### src/rtl/dram_arbiter.sv
// dram_arbiter: round-robin arbiter muxing NUM_CORES cores onto one synchronous-read DRAM.
// Define DRAM_ARB_FIXED_PRIO_EN for fixed priority (core 0 highest) instead of round-robin.
module dram_arbiter #(
   parameter int NUM_CORES = 2,
   parameter int AW = 8,
   parameter int DW = 8
) (
   input  logic                    clk,
   input  logic                    rst_n,
   input  logic [NUM_CORES-1:0]    rden,
   input  logic [NUM_CORES-1:0]    wren,
   input  logic [NUM_CORES*AW-1:0] Address,
   input  logic [NUM_CORES*DW-1:0] Din,
   input  logic [DW-1:0]           RAMq,
   output logic [NUM_CORES-1:0]    acq,
   output logic [NUM_CORES*DW-1:0] Dq,
   output logic [AW-1:0]           RAMAddress,
   output logic [DW-1:0]           RAMDin,
   output logic                    RAMwren
);
   localparam int IW = (NUM_CORES > 1) ? $clog2(NUM_CORES) : 1;
   localparam logic [IW-1:0] LAST_IDX = IW'(NUM_CORES - 1);
   typedef enum logic [1:0] {IDLE, GRANT, RDATA} state_t;
   state_t                  state_q, state_d;
   logic [NUM_CORES-1:0]    acq_q, acq_d, req;
   logic [IW-1:0]           g_q, g_d, last_q, last_d, win, idx;
   logic                    is_wr_q, is_wr_d, found;
   logic [NUM_CORES*DW-1:0] dq_q, dq_d;

   function automatic logic [IW-1:0] nxt(input logic [IW-1:0] i);
      return (i == LAST_IDX) ? '0 : i + 1'b1;
   endfunction

   assign req = rden | wren;

   // Scan all cores once, starting just after the last winner so it ranks lowest.
   always_comb begin
`ifdef DRAM_ARB_FIXED_PRIO_EN
      idx = '0;
`else
      idx = nxt(last_q);
`endif
      win = '0;
      found = 1'b0;
      for (int k = 0; k < NUM_CORES; k++) begin
         if (!found && req[idx]) begin
            win = idx;
            found = 1'b1;
         end
         idx = nxt(idx);
      end
   end

   always_comb begin
      state_d = state_q;
      acq_d = acq_q;
      g_d = g_q;
      last_d = last_q;
      is_wr_d = is_wr_q;
      dq_d = dq_q;
      if (state_q == RDATA) dq_d[g_q*DW +: DW] = RAMq;
      if (state_q == GRANT && !is_wr_q) begin
         state_d = RDATA;
      end else if (found) begin
         state_d = GRANT;
         acq_d = NUM_CORES'(1) << win;
         g_d = win;
         last_d = win;
         is_wr_d = wren[win];
      end else begin
         state_d = IDLE;
         acq_d = '0;
      end
   end

   always_ff @(posedge clk or negedge rst_n) begin
      if (!rst_n) begin
         state_q <= IDLE;
         acq_q <= '0;
         g_q <= '0;
         last_q <= LAST_IDX;
         is_wr_q <= 1'b0;
         dq_q <= '0;
      end else begin
         state_q <= state_d;
         acq_q <= acq_d;
         g_q <= g_d;
         last_q <= last_d;
         is_wr_q <= is_wr_d;
         dq_q <= dq_d;
      end
   end

   assign acq = acq_q;
   assign Dq = dq_q;
   assign RAMAddress = (state_q == IDLE) ? '0 : Address[g_q*AW +: AW];
   assign RAMDin = (state_q == IDLE) ? '0 : Din[g_q*DW +: DW];
   assign RAMwren = (state_q == GRANT) && is_wr_q;
endmodule

### config.mk
export PLATFORM = asap7
export DESIGN_NAME = dram_arbiter
export DESIGN_NICKNAME = d
export VERILOG_FILES = /design/src/rtl/dram_arbiter.sv
export SDC_FILE = /design/constraint.sdc
export NUM_CORES = 1
export LEC_CHECK = 0
export ABC_AREA = 1
export BUFFER_PORTS_ARGS = -buffer_cell BUFx2_ASAP7_75t_R
export CORE_MARGIN = 1.5
export CORE_UTILIZATION = 46
export CORNER = WC
export DETAILED_ROUTE_END_ITERATION = 8
export GPL_TIMING_DRIVEN = 0
export HOLD_SLACK_MARGIN = 2.0
export PLACE_DENSITY = 0.86
export SETUP_SLACK_MARGIN = 30.0
export SLEW_MARGIN = 20
export SYNTH_ARGS = -nofsm -noshare
export SYNTH_HDL_FRONTEND = slang
export SYNTH_SLANG_ARGS = --single-unit
### constraint.sdc
# times in ps, capacitances in fF
create_clock -name clk -period 460 [get_ports clk]
set_input_delay 92 -clock clk [delete_from_list [all_inputs] [get_ports clk]]
set_output_delay 92 -clock clk [all_outputs]
set_load 1 [all_outputs]
### asap7_excerpts/config.mk
# Some lines of asap7/config.mk
# A value set with ?= is a default, which the design's own settings replace.
export DONT_USE_CELLS          = *x1p*_ASAP7* *xp*_ASAP7*
export DONT_USE_CELLS          += SDF* ICG*
export IO_PLACER_H             ?= M4
export IO_PLACER_V             ?= M5
export PLACE_DENSITY ?= 0.60
export MIN_ROUTING_LAYER       ?= M2
export MIN_CLK_ROUTING_LAYER   ?= M4
export MAX_ROUTING_LAYER       ?= M7
### asap7_excerpts/tech.lef
# Some lines of asap7/lef/asap7_tech_1x_201209.lef
LAYER M2
  TYPE ROUTING ;
  DIRECTION HORIZONTAL ;
  WIDTH 0.018 ;
  PITCH 0.045 0.036 ;
END M2
LAYER M3
  TYPE ROUTING ;
  DIRECTION VERTICAL ;
  PITCH 0.036 ;
  WIDTH 0.018 ;
END M3
LAYER M4
  TYPE ROUTING ;
  DIRECTION HORIZONTAL ;
  PITCH 0.048 ;
  WIDTH 0.024 ;
END M4
LAYER M5
  TYPE ROUTING ;
  DIRECTION VERTICAL ;
  PITCH 0.048 ;
  WIDTH 0.024 ;
END M5
LAYER M6
  TYPE ROUTING ;
  DIRECTION HORIZONTAL ;
  PITCH 0.064 ;
  WIDTH 0.032 ;
END M6
LAYER M7
  TYPE ROUTING ;
  DIRECTION VERTICAL ;
  PITCH 0.064 ;
  WIDTH 0.032 ;
  TYPE ROUTING ;
  DIRECTION VERTICAL ;
END M7
# Some lines of asap7/lef/asap7sc7p5t_28_R_1x_220121a.lef
SITE asap7sc7p5t
  CLASS CORE ;
  SIZE 0.054 BY 0.270 ;
END asap7sc7p5t
### asap7_excerpts/setRC.tcl
# Some lines of asap7/setRC.tcl
# Resistance in kohm and capacitance in fF, per um of wire. Final timing uses extracted values instead.
set_layer_rc -layer M2 -resistance 4.62311E-02 -capacitance 1.84542E-01
set_layer_rc -layer M3 -resistance 3.63251E-02 -capacitance 1.53955E-01
set_layer_rc -layer M4 -resistance 2.03083E-02 -capacitance 1.89434E-01
set_layer_rc -layer M5 -resistance 1.93005E-02 -capacitance 1.71593E-01
set_layer_rc -layer M6 -resistance 1.18619E-02 -capacitance 1.76146E-01
set_layer_rc -layer M7 -resistance 1.25311E-02 -capacitance 1.47030E-01
set_wire_rc -signal -resistance 3.23151E-02 -capacitance 1.73323E-01
set_wire_rc -clock -resistance 5.13971E-02 -capacitance 1.44549E-01
### asap7_excerpts/cells.lib
/* Parts of the Liberty data used for synthesis and timing (excerpt, values as in the source).
   Cells: for some kinds of gate, the type with the most total area after synthesis of the first
   run. Some cells of the worst setup path after synthesis of the first run are included. Some of
   that path's arcs have their delay table, with only the index points near the path's slews and
   loads. Where several tables fit an arc's edges, the slowest sets its delay; tables that set no
   delay on this path are left out. The other tables are samples, cut to their first index points.
   Units and nominal conditions, the same in each file, are given once. Everything else is left out.
   */
/* asap7/lib/NLDM/asap7sc7p5t_AO_RVT_SS_nldm_211120.lib.gz */
library (asap7sc7p5t_AO_RVT_SS_nldm_211120) {
  delay_model : table_lookup;
  capacitive_load_unit (1,ff);
  leakage_power_unit : "1pW";
  time_unit : "1ps";
  voltage_unit : "1V";
  nom_temperature : 100;
  nom_voltage : 0.63;
  operating_conditions (PVT_0P63V_100C) {
    process : 1;
    temperature : 100;
    voltage : 0.63;
  }
  cell (AO21x1_ASAP7_75t_R) {
    area : 0.08748;
    leakage_power () {
      value : 1595.57;
    }
    pin (Y) {
      direction : output;
      function : "(A1 * A2) + (B)";
      max_capacitance : 46.08;
    }
    pin (A1) {
      direction : input;
      capacitance : 0.514506;
    }
    pin (A2) {
      direction : input;
      capacitance : 0.528252;
    }
    pin (B) {
      direction : input;
      capacitance : 0.529141;
    }
  }
}
/* asap7/lib/NLDM/asap7sc7p5t_INVBUF_RVT_SS_nldm_220122.lib.gz */
library (asap7sc7p5t_INVBUF_RVT_SS_nldm_211120) {
  lu_table_template (delay_template_7x7_x1) {
    variable_1 : input_net_transition;
    variable_2 : total_output_net_capacitance;
  }
  cell (BUFx2_ASAP7_75t_R) {
    area : 0.0729;
    pin (Y) {
      direction : output;
      function : "A";
      max_capacitance : 92.16;
      timing () {
        related_pin : "A";
        timing_sense : positive_unate;
        timing_type : combinational;
        cell_rise (delay_template_7x7_x1) {
          index_1 ("40, 80");
          index_2 ("2.88, 5.76, 11.52");
          values ( \
            "41.9959, 51.6744, 70.2806", \
            "52.3365, 62.1418, 80.8792" \
          );
        }
      }
    }
    pin (A) {
      direction : input;
      capacitance : 0.5065;
    }
  }
}
/* asap7/lib/NLDM/asap7sc7p5t_OA_RVT_SS_nldm_211120.lib.gz */
library (asap7sc7p5t_OA_RVT_SS_nldm_211120) {
  lu_table_template (delay_template_7x7_x1) {
    variable_1 : input_net_transition;
    variable_2 : total_output_net_capacitance;
  }
  cell (OA21x2_ASAP7_75t_R) {
    area : 0.10206;
    leakage_power () {
      value : 2495.68;
    }
    pin (Y) {
      direction : output;
      function : "(A1 * B) + (A2 * B)";
      max_capacitance : 92.16;
      timing () {
        related_pin : "B";
        timing_sense : positive_unate;
        timing_type : combinational;
        when : "(A1 * !A2)";
        cell_rise (delay_template_7x7_x1) {
          index_1 ("10, 20, 40, 80");
          index_2 ("1.44, 2.88");
          values ( \
            "32.7354, 38.5181", \
            "35.238, 41.0318", \
            "40.1875, 45.9779", \
            "48.4416, 54.4008" \
          );
        }
      }
    }
    pin (A1) {
      direction : input;
      capacitance : 0.513005;
    }
    pin (A2) {
      direction : input;
      capacitance : 0.542924;
    }
    pin (B) {
      direction : input;
      capacitance : 0.531608;
    }
  }
}
/* asap7/lib/NLDM/asap7sc7p5t_SEQ_RVT_SS_nldm_220123.lib */
library (asap7sc7p5t_SEQ_RVT_SS_nldm_220123) {
  lu_table_template (delay_template_7x7) {
    variable_1 : input_net_transition;
    variable_2 : total_output_net_capacitance;
  }
  power_lut_template (passive_power_template_7x1) {
    variable_1 : input_transition_time;
  }
  cell (DFFASRHQNx1_ASAP7_75t_R) {
    area : 0.37908;
    leakage_power () {
      value : 4004.39;
    }
    pin (QN) {
      direction : output;
      function : "IQN";
      max_capacitance : 46.08;
      timing () {
        related_pin : "CLK";
        timing_sense : non_unate;
        timing_type : rising_edge;
        cell_fall (delay_template_7x7) {
          index_1 ("5, 10");
          index_2 ("2.88, 5.76, 11.52");
          values ( \
            "103.894, 124.444, 157.11", \
            "105.75, 126.286, 158.988" \
          );
        }
      }
    }
    pin (CLK) {
      direction : input;
      capacitance : 0.433982;
      internal_power () {
        when : "(!D * !RESETN * !SETN * !QN)";
        rise_power (passive_power_template_7x1) {
          index_1 ("5, 10, 20");
          values ( \
            "0.212268, 0.210696, 0.208206" \
          );
        }
      }
    }
    pin (D) {
      direction : input;
      capacitance : 0.527811;
    }
    pin (RESETN) {
      direction : input;
      capacitance : 0.704025;
    }
    pin (SETN) {
      direction : input;
      capacitance : 1.02641;
    }
    ff (IQN,IQNN) {
      clear : "!SETN";
      clocked_on : "CLK";
      next_state : "!D";
      preset : "!RESETN";
    }
  }
}
/* asap7/lib/NLDM/asap7sc7p5t_SIMPLE_RVT_SS_nldm_211120.lib.gz */
library (asap7sc7p5t_SIMPLE_RVT_SS_nldm_211120) {
  lu_table_template (delay_template_7x7_x1) {
    variable_1 : input_net_transition;
    variable_2 : total_output_net_capacitance;
  }
  cell (NAND2x1_ASAP7_75t_R) {
    area : 0.08748;
    pin (Y) {
      direction : output;
      function : "(!A) + (!B)";
      max_capacitance : 46.08;
      timing () {
        related_pin : "A";
        timing_sense : negative_unate;
        timing_type : combinational;
        cell_rise (delay_template_7x7_x1) {
          index_1 ("40, 80");
          index_2 ("1.44, 2.88, 5.76, 11.52");
          values ( \
            "32.5429, 42.1174, 60.3528, 97.3364", \
            "44.0199, 56.3233, 75.6876, 112.783" \
          );
        }
      }
    }
    pin (A) {
      direction : input;
      capacitance : 0.924899;
    }
    pin (B) {
      direction : input;
      capacitance : 0.924444;
    }
  }
  cell (NOR2x1_ASAP7_75t_R) {
    area : 0.08748;
    leakage_power () {
      value : 1352.53;
    }
    pin (Y) {
      direction : output;
      function : "(!A * !B)";
      max_capacitance : 46.08;
    }
    pin (A) {
      direction : input;
      capacitance : 0.940205;
    }
    pin (B) {
      direction : input;
      capacitance : 0.955654;
    }
  }
}
== Word-level counts from Yosys, hierarchy flattened ==
Cells that the tools add are included.
Word-level totals
  flip-flop bits (word level): 23
  input port bits: 46
  output and inout port bits: 35
  logic and storage cells: 46
Cells by class
  add/sub/neg operators: 3
  order comparisons: 3
  equal/unequal tests: 2
  shifts and indexed selects: 5
  mux-type cells: 18
  bitwise gates (word level): 2
  reductions and logical operators: 7
Operators with widths (number)
  negator 4 -> 34 bit: 1
  variable shift 8 x 34 -> 16 bit, first input constant: 1
  variable part select 8 x 34 -> 16 bit: 1
  variable part select 16 x 5 -> 8 bit: 2
  bitwise mux 16 bit: 1
  2-to-1 mux 8 bit: 2
  2-to-1 mux 1 bit: 13
  less-than comparator 1 x 2 -> 1 bit, second input constant: 3
  2-to-1 mux 2 bit: 2
  logical AND 1 bit: 3
  adder 1 bit, second input constant: 2
  == test 2 x 1 -> 1 bit, second input constant: 1
  == test 2 bit, second input constant: 1
  logical NOT 1 bit: 2
  logical NOT 2 bit: 1
  bitwise OR 2 bit: 1
  AND reduction 2 bit: 1
  << shifter 1 x 1 -> 2 bit, first input constant: 1
  inverter 1 bit: 1

== Longest topological paths before layout ==
Gate-level depths: netlist of the first run.
  word-level depth: 10
  depth in mapped cells: 7
  gate-level depth less buffers: 5

== Worst setup path after synthesis of the first run ==
OpenSTA, ideal clock, no wires.
  path kind: reg-to-output
  start: register state_q[1]
  end: output RAMAddress[1]
  arrival time: 286.5 ps
  required time: 368.0 ps
  slack: 81.5 ps
  stages on the path, launching flop included: 5
  buffers on the path: 1
  path through: DFFASRHQNx1 > NAND2x1 > BUFx2 > OA21x2 > OA21x2
On the way
  cells in the longest elaborated chain, start to end: 2
RTL lines
  from (decl): line 24  | state_t state_q, state_d;
  from (signal assigned): line 85  | state_q <= state_d;
  logical NOT 2 bit: line 96  | assign RAMAddress = (state_q == IDLE) ? '0 : Address[g_q*AW +: AW];
  2-to-1 mux 8 bit: line 96
  to (decl): line 17  | output logic [AW-1:0] RAMAddress,
Every way passes these cells.

== Worst setup path in the final report of the first run ==
  start: register state_q[0]
  end: output RAMDin[0]
On the way
  cells in the longest elaborated chain, start to end: 2
RTL lines
  logical NOT 2 bit: line 97  | assign RAMDin = (state_q == IDLE) ? '0 : Din[g_q*DW +: DW];
  2-to-1 mux 8 bit: line 97
  to (decl): line 18  | output logic [DW-1:0] RAMDin,
Every way passes these cells.

== Cells and area after synthesis of the first run, for the excerpt's cell types ==
Instances and area
  DFFASRHQNx1: number 23, area 8.719 um^2
  OA21x2: number 32, area 3.266 um^2
  NOR2x1: number 19, area 1.662 um^2
  AO21x1: number 14, area 1.225 um^2
  NAND2x1: number 5, area 0.437 um^2
  BUFx2: number 3, area 0.219 um^2
  other types (13): number 48, area 3.951 um^2
  all cells: number 144, area 19.479 um^2

== Worst setup path after synthesis of the first run, arc by arc ==
OpenSTA, ideal clock, no wires.
Launch
  path kind: reg-to-output
  launch clock arrival: 0.0 ps
Arcs
  DFFASRHQNx1: arc CLK -> QN, edge in and out rise -> fall, input slew 0.0 ps, fanout 4, output load 3.10 fF, arc delay 103.6 ps
  NAND2x1: arc A -> Y, edge in and out fall -> rise, input slew 62.1 ps, fanout 7, output load 3.70 fF, arc delay 55.3 ps
  BUFx2: arc A -> Y, edge in and out rise -> rise, input slew 71.1 ps, fanout 10, output load 5.32 fF, arc delay 58.3 ps
  OA21x2: arc B -> Y, edge in and out rise -> rise, input slew 44.4 ps, fanout 1, output load 0.53 fF, arc delay 37.4 ps
  OA21x2: arc B -> Y, edge in and out rise -> rise, input slew 13.7 ps, fanout 1, output load 1.00 fF, arc delay 31.9 ps
End of the path
  arrival time: 286.5 ps
  required time: 368.0 ps
  slack: 81.5 ps

==> reports/metrics.yaml, run 1 <==
hold_class: "in2async"
cp_max_fo: 10
firstDrtPassIters: 2
first_iter_violations: 13
cpPeakStageDelay_ps: 116
grt_max_degree: 24
ys_async_sr_fraction_pct: 100
rsz0062_at_grt: "true"
setup_viol: 0
grt_overflow: 0
tightest_slew_ps: 148
clk_pin_slew_worst_paths_ps: 57
stdcell_count: 300
power_frac_seq_pct: 28.4
syn_inst: 144
rows: 23
core_sq_um: 40.2
crit_path_top_delay_cell: "DFFASRHQNx1"
p_per_area_nw_per_um2: 11200
worst-setup-path-type: "reg2out"
synth_area_per_cell_sq_um: 0.135
start_util_pct: 48.4
cts_tree: "done"
cts-root-buf: "BUFx2"
leakagePower_nw: 309
synth_area_sq_um: 19.5
p_int_mw: 0.208
vias_per_cell: 5.33
crit_chain: "NAND2x2, BUFx6f, OA21x2, OA21x2, BUFx2"
clock-skew-final_ps: 4.55
synth_cell_types: 19
clock.fmax_mhz: 2270
cts_buffers: 3
critical-path-top-delay-family: "flip-flops"
timing.final.max_slew_violations: 0
clock_path_buffers: 2
clock_sinks: 23
cp_common_cell: "OA21x2"
startpoint_type: "flop"
dpl.cell_count: 292
dp_hpwl_microns: 398
p_sw_share_pct: 35.3
grt_pass1_wl_microns: 726
grt_usage_pct: 6.35
setup_tns_ps: 0
nets: 301
ys_warn_count: 1
final_util_pct: 71.7
synth_top_cell_by_area: "DFFASRHQNx1"
drive_gt1_share_pct: 53.1
vdd_drop_max_mv: 3.73
finalCritPeriodShare_pct: 95.9
ys_top_cells_by_area: "DFFASRHQNx1 45%, OA21x2 17%, NOR2x1 8.5%, AO21x1 6.3%, INVx1 5.6%"
whs_ps: 31.7
ant_nets: 0
min_period_ps: 441
vias: 1599
synth_top_area_share_pct: 44.8
die_x_microns: 9.51
crit_path_start: "state_q[0]$_DFF_PN0_"
ys_seq_area_share_pct: 44.8
finalHoldViolCount: 0
die-height_microns: 9.51
p_comb_share_pct: 65.4
drt-total-wl_microns: 466
insertion_delay_ps: 70
io_pins: 81
gp_congestion: 0.489
htree_levels: 1
ys.flop_type: "DFFASRHQNx1"
dieArea_sq_um: 90.4
io_buffer_count: 80
required_ps: 368
drc: 0
synthToLayoutAreaGrowth_pct: 48.1
diodes: 0
power_frac_clock_pct: 6.1
status: "completed"
slew_headroom_pct: 53.8
ys_ff_latch: 23
grt_pass1_vias: 1536
wl_per_cell_microns: 1.55
maxCapViolCount: 0
critical_path_arrival_ps: 349
r2r-start: "state_q[1]$_DFF_PN0_"
switching_power_mw: 0.114
cp-end-kind: "output port"
crit_buf_inv: 2
registers in the layout, summed over array words and instances (netlist names):
signal / count
acq: 2
Dq: 16
is_wr_q: 1
g_q: 1
state_q: 2
last_q: 1
through the flow:
step	instance area (sq um)	power, mW	setup WS [ps]
global placement	27.6	0.285	36.7
global route	28.9	0.337	4.71
finish	28.9	0.322	18.9
CTS	28.9	0.325	18.3
floorplan	20.4	0.227	81.5
detailed placement	27.6	0.287	33.5
final timing paths:
| kind | depth (start not counted) | endpoint | slack [ps] |
|---|---|---|---|
| max in group asynchronous | 1 | last_q$_DFFE_PN1P_ | 347 |
| worst min register to register | 1 | acq[0]$_DFFE_PN0N_ | 83 |
| min in group clk | 2 | Dq[4]$_DFFE_PN0P_ | 42 |
| worst min-delay path | 1 | Dq[8]$_DFFE_PN0P_ | 32 |
| worst max register to register | 6 | Dq[2]$_DFFE_PN0P_ | 107 |
| worst max-delay path | 5 | RAMDin[0] | 19 |
kinds of logic (layout without fill, tap and decap cells):
logic type	after synthesis	count (layout)	synth area share, %
other	1	23	0.225
AO/OA/AOI/OAI	55	55	28.4
buffers and inverters	35	123	12.7
AND/OR/NAND/NOR	30	30	13.8
flip-flops	23	23	44.8
layout make-up:
| type | instances | area (sq um) |
|---|---|---|
| Buffer | 8 | 1.43 |
| Clock buffer | 4 | 0.292 |
| Inverter | 27 | 1.30 |
| Fill cell | 223 | 11.4 |
| Timing Repair Buffer | 84 | 6.47 |
| Tap cell | 46 | 1.34 |
| Tie cell | 23 | 1.01 |
| Sequential cell | 23 | 8.72 |
| Multi-Input combinational cell | 85 | 8.30 |
synthesized netlist by cell type, types with 2 or more instances:
cell	count
DFFASRHQNx1	23
NAND2x1	5
AO21x2	2
NOR2x1	19
AO21x1	14
BUFx2	3
OAI21x1	5
BUFx12f	2
OA21x2	32
INVx1	25
BUFx6f	3
AND3x1	3
AND2x2	2
power groups by stage:
| stage | combinational (mW) | sequential, mW | clock, mW |
|---|---|---|---|
| floorplan | 0.135 | 0.0921 | 0 |
| global placement | 0.191 | 0.0937 | 0 |
| detailed placement | 0.193 | 0.0941 | 0 |
| CTS | 0.213 | 0.0919 | 0.0202 |
| global route | 0.223 | 0.0934 | 0.0212 |
| finish | 0.211 | 0.0916 | 0.0198 |
what timing repair did:
action	CTS	global route
endpoints found under the setup margin	16	16
gates cloned	0	0
setup buffers	4	0
hold buffers	0	0
resized for setup	21	0
endpoints found under the hold margin	0	0
pin swaps	4	0
routing by layer:
metal | track usage (%) | wire (microns)
M2 | 13.1 | 169
M3 | 11.9 | 198
M4 | 1.64 | 42
M5 | 4.78 | 55
M6 | 0 | 0
M7 | 0 | 0
cells in the final DEF (no fill, tap or decap):
cell type	Yosys	routed
AND3x1	3	3
OA21x2	32	32
NAND2x1	5	4
TIEHIx1	1	23
BUFx2	3	80
INVx2	1	1
DFFASRHQNx1	23	23
OAI21x1	5	5
AO21x1	14	14
BUFx12f	2	3
OAI22x1	1	1
BUFx3	0	7
AOI21x1	1	1
NOR2x1	19	19
NAND2x2	0	1
BUFx12	0	1
INVx1	25	25
BUFx6f	3	5
NAND3x1	1	1
INVx8	1	1
AO21x2	2	2
AND2x2	2	2
(Power assumes the default switching activity.)
==> inputs of run 2 (changes only) <==
Settings changed: CORE_UTILIZATION 46 to 45, PLACE_DENSITY 0.86 to 0.84.
==> run 2 against run 1 <==
Net effect: fmax hardly changed; setup slack worse by 0.41 ps; global-route usage is 0.20 points lower; clock power is 30% higher; design area hardly changed; sequential share of layout area hardly changed; hold slack worse by 2.1 ps; routed wire length is 2.6% lower; clock skew is 1.4 ps lower; first-iteration DRC count is 38% higher; critical path type unchanged; critical endpoint is now RAMDin[2]; largest cell class unchanged.
==> reports/metrics.yaml, run 2 (synthesis results as in run 1) <==
status: "completed"
leakagePower_nw: 309
maxCapViolCount: 0
die_x_microns: 9.58
timing.final.max_slew_violations: 0
crit_buf_inv: 2
clock_path_buffers: 2
grt_overflow: 0
firstDrtPassIters: 2
io_buffer_count: 80
cts-root-buf: "BUFx2"
worst_slack_ps: 18.5
crit_path_top_delay_cell: "DFFASRHQNx1"
grt_pass1_vias: 1602
required_ps: 368
crit_chain: "NAND2x2, BUFx6f, OA21x2, OA21x2, BUFx2"
vias: 1654
cts.hold.buffers_added: 0
p_per_area_nw_per_um2: 11300
grt_pass1_wl_microns: 722
critical_path_arrival_ps: 349
largest_reg_flops: 16
cp-end-kind: "output port"
tightest_slew_ps: 148
gp_congestion: 0.491
p_sw_share_pct: 34.9
clock-skew-final_ps: 3.16
vdd_drop_max_mv: 3.68
synthToLayoutAreaGrowth_pct: 48.2
setup_tns_ps: 0
hold_class: "in2async"
first_iter_violations: 18
p_int_mw: 0.212
io_pins: 81
finalPower_mw: 0.325
final_common_cell: "BUFx2"
startpoint_type: "flop"
insertion_delay_ps: 69
nets: 301
ant_nets: 0
final_cell_mix: "79 x BUFx2, 32 x OA21x2, 25 x INVx1"
dieArea_sq_um: 91.8
wl_per_cell_microns: 1.51
grt_max_degree: 24
grt_usage_pct: 6.15
core_sq_um: 40.6
drc: 0
clock_sinks: 23
drive_gt1_share_pct: 53.1
stdcell_count: 300
min_period_ps: 441
drt-total-wl_microns: 454
setup_viol: 0
cp_max_fo: 10
dp_hpwl_microns: 396
r2r_slack_ps: 106
worst-setup-path-type: "reg2out"
finalHoldViolCount: 0
switching_power_mw: 0.114
htree_levels: 1
dpl.cell_count: 292
vias_per_cell: 5.51
start_util_pct: 48.0
cpPeakStageDelay_ps: 117
diodes: 0
dp_slack_ps: 34.8
cp_common_cell: "OA21x2"
critical-path-top-delay-family: "flip-flops"
slew_headroom_pct: 53.8
clock.fmax_mhz: 2270
clk_pin_slew_worst_paths_ps: 62
finalCritPeriodShare_pct: 96.0
rsz0062_at_grt: "true"
power_frac_seq_pct: 28.2
rows: 23
p_comb_share_pct: 63.8
power_frac_clock_pct: 7.9
cts_tree: "done"
die-height_microns: 9.58
cts_buffers: 3
## run 2: cell count changes in the layout (fill, tap and decap cells not counted)
cell,change
BUFx10,+1
BUFx12f,-1
BUFx2,-1
BUFx6f,+1
## run 2: area by class of cell
cell class,instances,area (sq um)
fill,228,11.7
sequential,23,8.72
multi-input combinational,85,8.30
timing repair buffer,84,6.36
buffer,8,1.43
tap,46,1.34
inverter,27,1.30
tie,23,1.01
clock buffer,4,0.423
## run 2: stage by stage
| stage | util, % | hold slack [ps] | instance area (sq um) |
|---|---|---|---|
| 2_1_floorplan | - | 49.2 | 20.4 |
| 3_3_place_gp | 68.1 | 83.0 | 27.6 |
| 3_5_place_dp | 68.1 | 83.4 | 27.6 |
| 4_1_cts | 71.0 | 30.2 | 28.8 |
| 5_1_grt | 71.1 | 31.2 | 28.9 |
| 6_report | 71.1 | 29.6 | 28.9 |
## run 2: worst paths after layout
check / from / endpoint / cells after the start
max in group asynchronous: rst_n / last_q$_DFFE_PN1P_ / 1
max reg2reg: state_q[0]$_DFF_PN0_ / last_q$_DFFE_PN1P_ / 6
min reg2reg: last_q$_DFFE_PN1P_ / last_q$_DFFE_PN1P_ / 1
max: state_q[1]$_DFF_PN0_ / RAMDin[2] / 5
min in group clk: RAMq[3] / Dq[3]$_DFFE_PN0P_ / 2
min: rst_n / Dq[15]$_DFFE_PN0P_ / 1
## run 2: worst register-to-register path, stage delays in order (launching register included)
cell,delay (ps)
DFFASRHQNx1,119
BUFx2,47
INVx1,23
NAND3x1,36
NAND2x1,56
INVx2,29
OAI21x1,21
## run 2: routing by layer
metal	wire (microns)	part of all wire (%)	up-vias	GRT usage, %
M7	0	0	-	0
M6	0	0	0	0
M5	46	10	0	3.52
M4	50	11	46	2.27
M3	196	43	124	11.8
M2	160	35	832	12.7
M1	-	-	652	-
## run 2: power groups by stage
stage               combinational [mW]  sequential (mW)  clock [mW]
floorplan                        0.135           0.0921           0
global placement                 0.191           0.0938           0
detailed placement               0.193           0.0941           0
CTS                              0.208           0.0920      0.0262
global route                     0.219           0.0934      0.0276
finish                           0.208           0.0918      0.0258
## run 2: repair_timing
action | in CTS | in global routing
pin swaps | 1 | 1
gates resized for setup | 15 | 5
setup buffers | 4 | 0
endpoints found under the hold margin | 0 | 0
gates cloned | 0 | 0
endpoints found under the setup margin | 16 | 16
==> inputs of run 3 (changes only) <==
Settings changed: CORE_MARGIN 1.5 to not set.
==> run 3 against run 2 <==
Net effect: final cell count increased by 1.3%; combinational power increased by 2%; sequential power about the same; clock-buffer cell count unchanged; core utilization decreased by 2.3 points; total power increased by 1.2%; flip-flop and latch count unchanged; setup slack improved by 3.2 ps; largest power group unchanged; largest cell class unchanged; fmax increased by 0.74%; critical path type unchanged; clock skew decreased by 0.19 ps; register-to-register slack got worse by 4 ps.
==> reports/metrics.yaml, run 3 (synthesis results as in run 1) <==
synthToLayoutAreaGrowth_pct: 49.6
vias_per_cell: 5.33
wl_m3_microns: 180
grt_pass1_vias: 1643
firstDrtPassIters: 3
worst_slack_ps: 21.8
wl_m4_microns: 33
largest_reg_flops: 16
finalCritPeriodShare_pct: 95.3
tightest_slew_ps: 153
min_period_ps: 438
insertion_delay_ps: 69
dp_slack_ps: 37.3
rsz0062_at_grt: "true"
rows: 24
switching_power_mw: 0.113
nets: 303
m2Wirelength_microns: 151
maxCapViolCount: 0
cts.hold.buffers_added: 0
start_util_pct: 46.0
drt-total-wl_microns: 412
clock.fmax_mhz: 2280
clock_path_buffers: 2
timing.final.max_slew_violations: 0
p_sw_share_pct: 34.4
vdd_drop_max_mv: 2.63
hold_class: "in2async"
startpoint_type: "flop"
grt_pass1_wl_microns: 698
crit_chain: "NAND2x2, BUFx6f, OA21x2, OA21x2, BUFx3"
die_x_microns: 8.58
status: "completed"
clock-skew-final_ps: 2.98
drc: 0
final_cell_mix: "70 x BUFx2, 32 x OA21x2, 25 x INVx1"
p_comb_share_pct: 64.4
grt_usage_pct: 7.11
setup_tns_ps: 0
drive_gt1_share_pct: 53.5
setup_viol: 0
diodes: 0
cp_common_cell: "OA21x2"
clock_sinks: 23
clk_pin_slew_worst_paths_ps: 61
grt_max_degree: 24
power_frac_seq_pct: 27.8
cts_buffers: 3
cts-root-buf: "BUFx2"
required_ps: 368
dp_hpwl_microns: 342
power_frac_clock_pct: 7.8
crit_path_top_delay_cell: "DFFASRHQNx1"
cp-end-kind: "output port"
cp_max_fo: 6
cts_tree: "done"
cpPeakStageDelay_ps: 118
slew_headroom_pct: 52.0
io_pins: 81
htree_levels: 1
vias: 1619
leakagePower_nw: 314
finalHoldViolCount: 0
wl_per_cell_microns: 1.36
top_layer_used: "M5"
p_per_area_nw_per_um2: 11300
first_iter_violations: 6
io_buffer_count: 80
grt_overflow: 0
critical_path_arrival_ps: 346
die-height_microns: 8.58
final_common_cell: "BUFx2"
gp_congestion: 0.511
p_int_mw: 0.216
dieArea_sq_um: 73.6
whs_ps: 28.3
ant_nets: 0
worst-setup-path-type: "reg2out"
core_sq_um: 42.3
run 3: area by class of cell:
type                    count  area (sq um)
plain buffers               8          1.31
tie cells                  23          1.01
multi-input cells          85          8.30
inverters                  27          1.30
well taps                  48          1.40
flip-flops and latches     23          8.72
clock buffers               4         0.423
repair buffers             86          6.69
fillers                   257          13.2
run 3: per-stage QoR:
step                cells  cell area [sq um]  utilization [%]  total power, mW
floorplan             166               20.4                -            0.227
global placement      294               27.7             65.4            0.283
detailed placement    294               27.7             65.4            0.285
CTS                   303               28.8             67.9            0.322
global route          304               29.1             68.8            0.344
finish                304               29.1             68.8            0.329
run 3: critical path: cells and delay by family (launching register included):
family,cells,cell delay [ps]
AND/OR/NAND/NOR,1,37
flip-flops,1,118
AO/OA/AOI/OAI,2,63
buffers and inverters,2,59
run 3: final timing paths:
path,from,endpoint,slack (ps),cells past startpoint
max,state_q[0]$_DFF_PN0_,RAMAddress[3],22,5
max in group asynchronous,rst_n,last_q$_DFFE_PN1P_,343,1
min in group clk,RAMq[1],Dq[9]$_DFFE_PN0P_,40,2
min,rst_n,Dq[0]$_DFFE_PN0P_,28,1
max reg2reg,state_q[0]$_DFF_PN0_,last_q$_DFFE_PN1P_,102,6
min reg2reg,acq[0]$_DFFE_PN0N_,acq[0]$_DFFE_PN0N_,84,1
run 3: power by group through the flow:
| stage | logic (mW) | clock network (mW) | registers [mW] |
|---|---|---|---|
| 4_1_cts | 0.204 | 0.0259 | 0.0917 |
| 2_1_floorplan | 0.135 | 0 | 0.0921 |
| 3_3_place_gp | 0.190 | 0 | 0.0935 |
| 3_5_place_dp | 0.191 | 0 | 0.0940 |
| 5_1_grt | 0.224 | 0.0272 | 0.0932 |
| 6_report | 0.212 | 0.0256 | 0.0916 |
run 3: what timing repair did:
item / in CTS / in global routing
cloned: 0 / 1
pin swaps: 1 / 1
setup endpoints to repair: 16 / 17
resized for setup: 12 / 18
setup buffers: 5 / 0
run 3: per-layer routing:
layer | track usage (%) | vias up
M1 | - | 656
M2 | 15.2 | 802
M3 | 13.0 | 110
M4 | 1.81 | 51
M5 | 5.17 | 0
M6 | 0 | 0
M7 | 0 | -
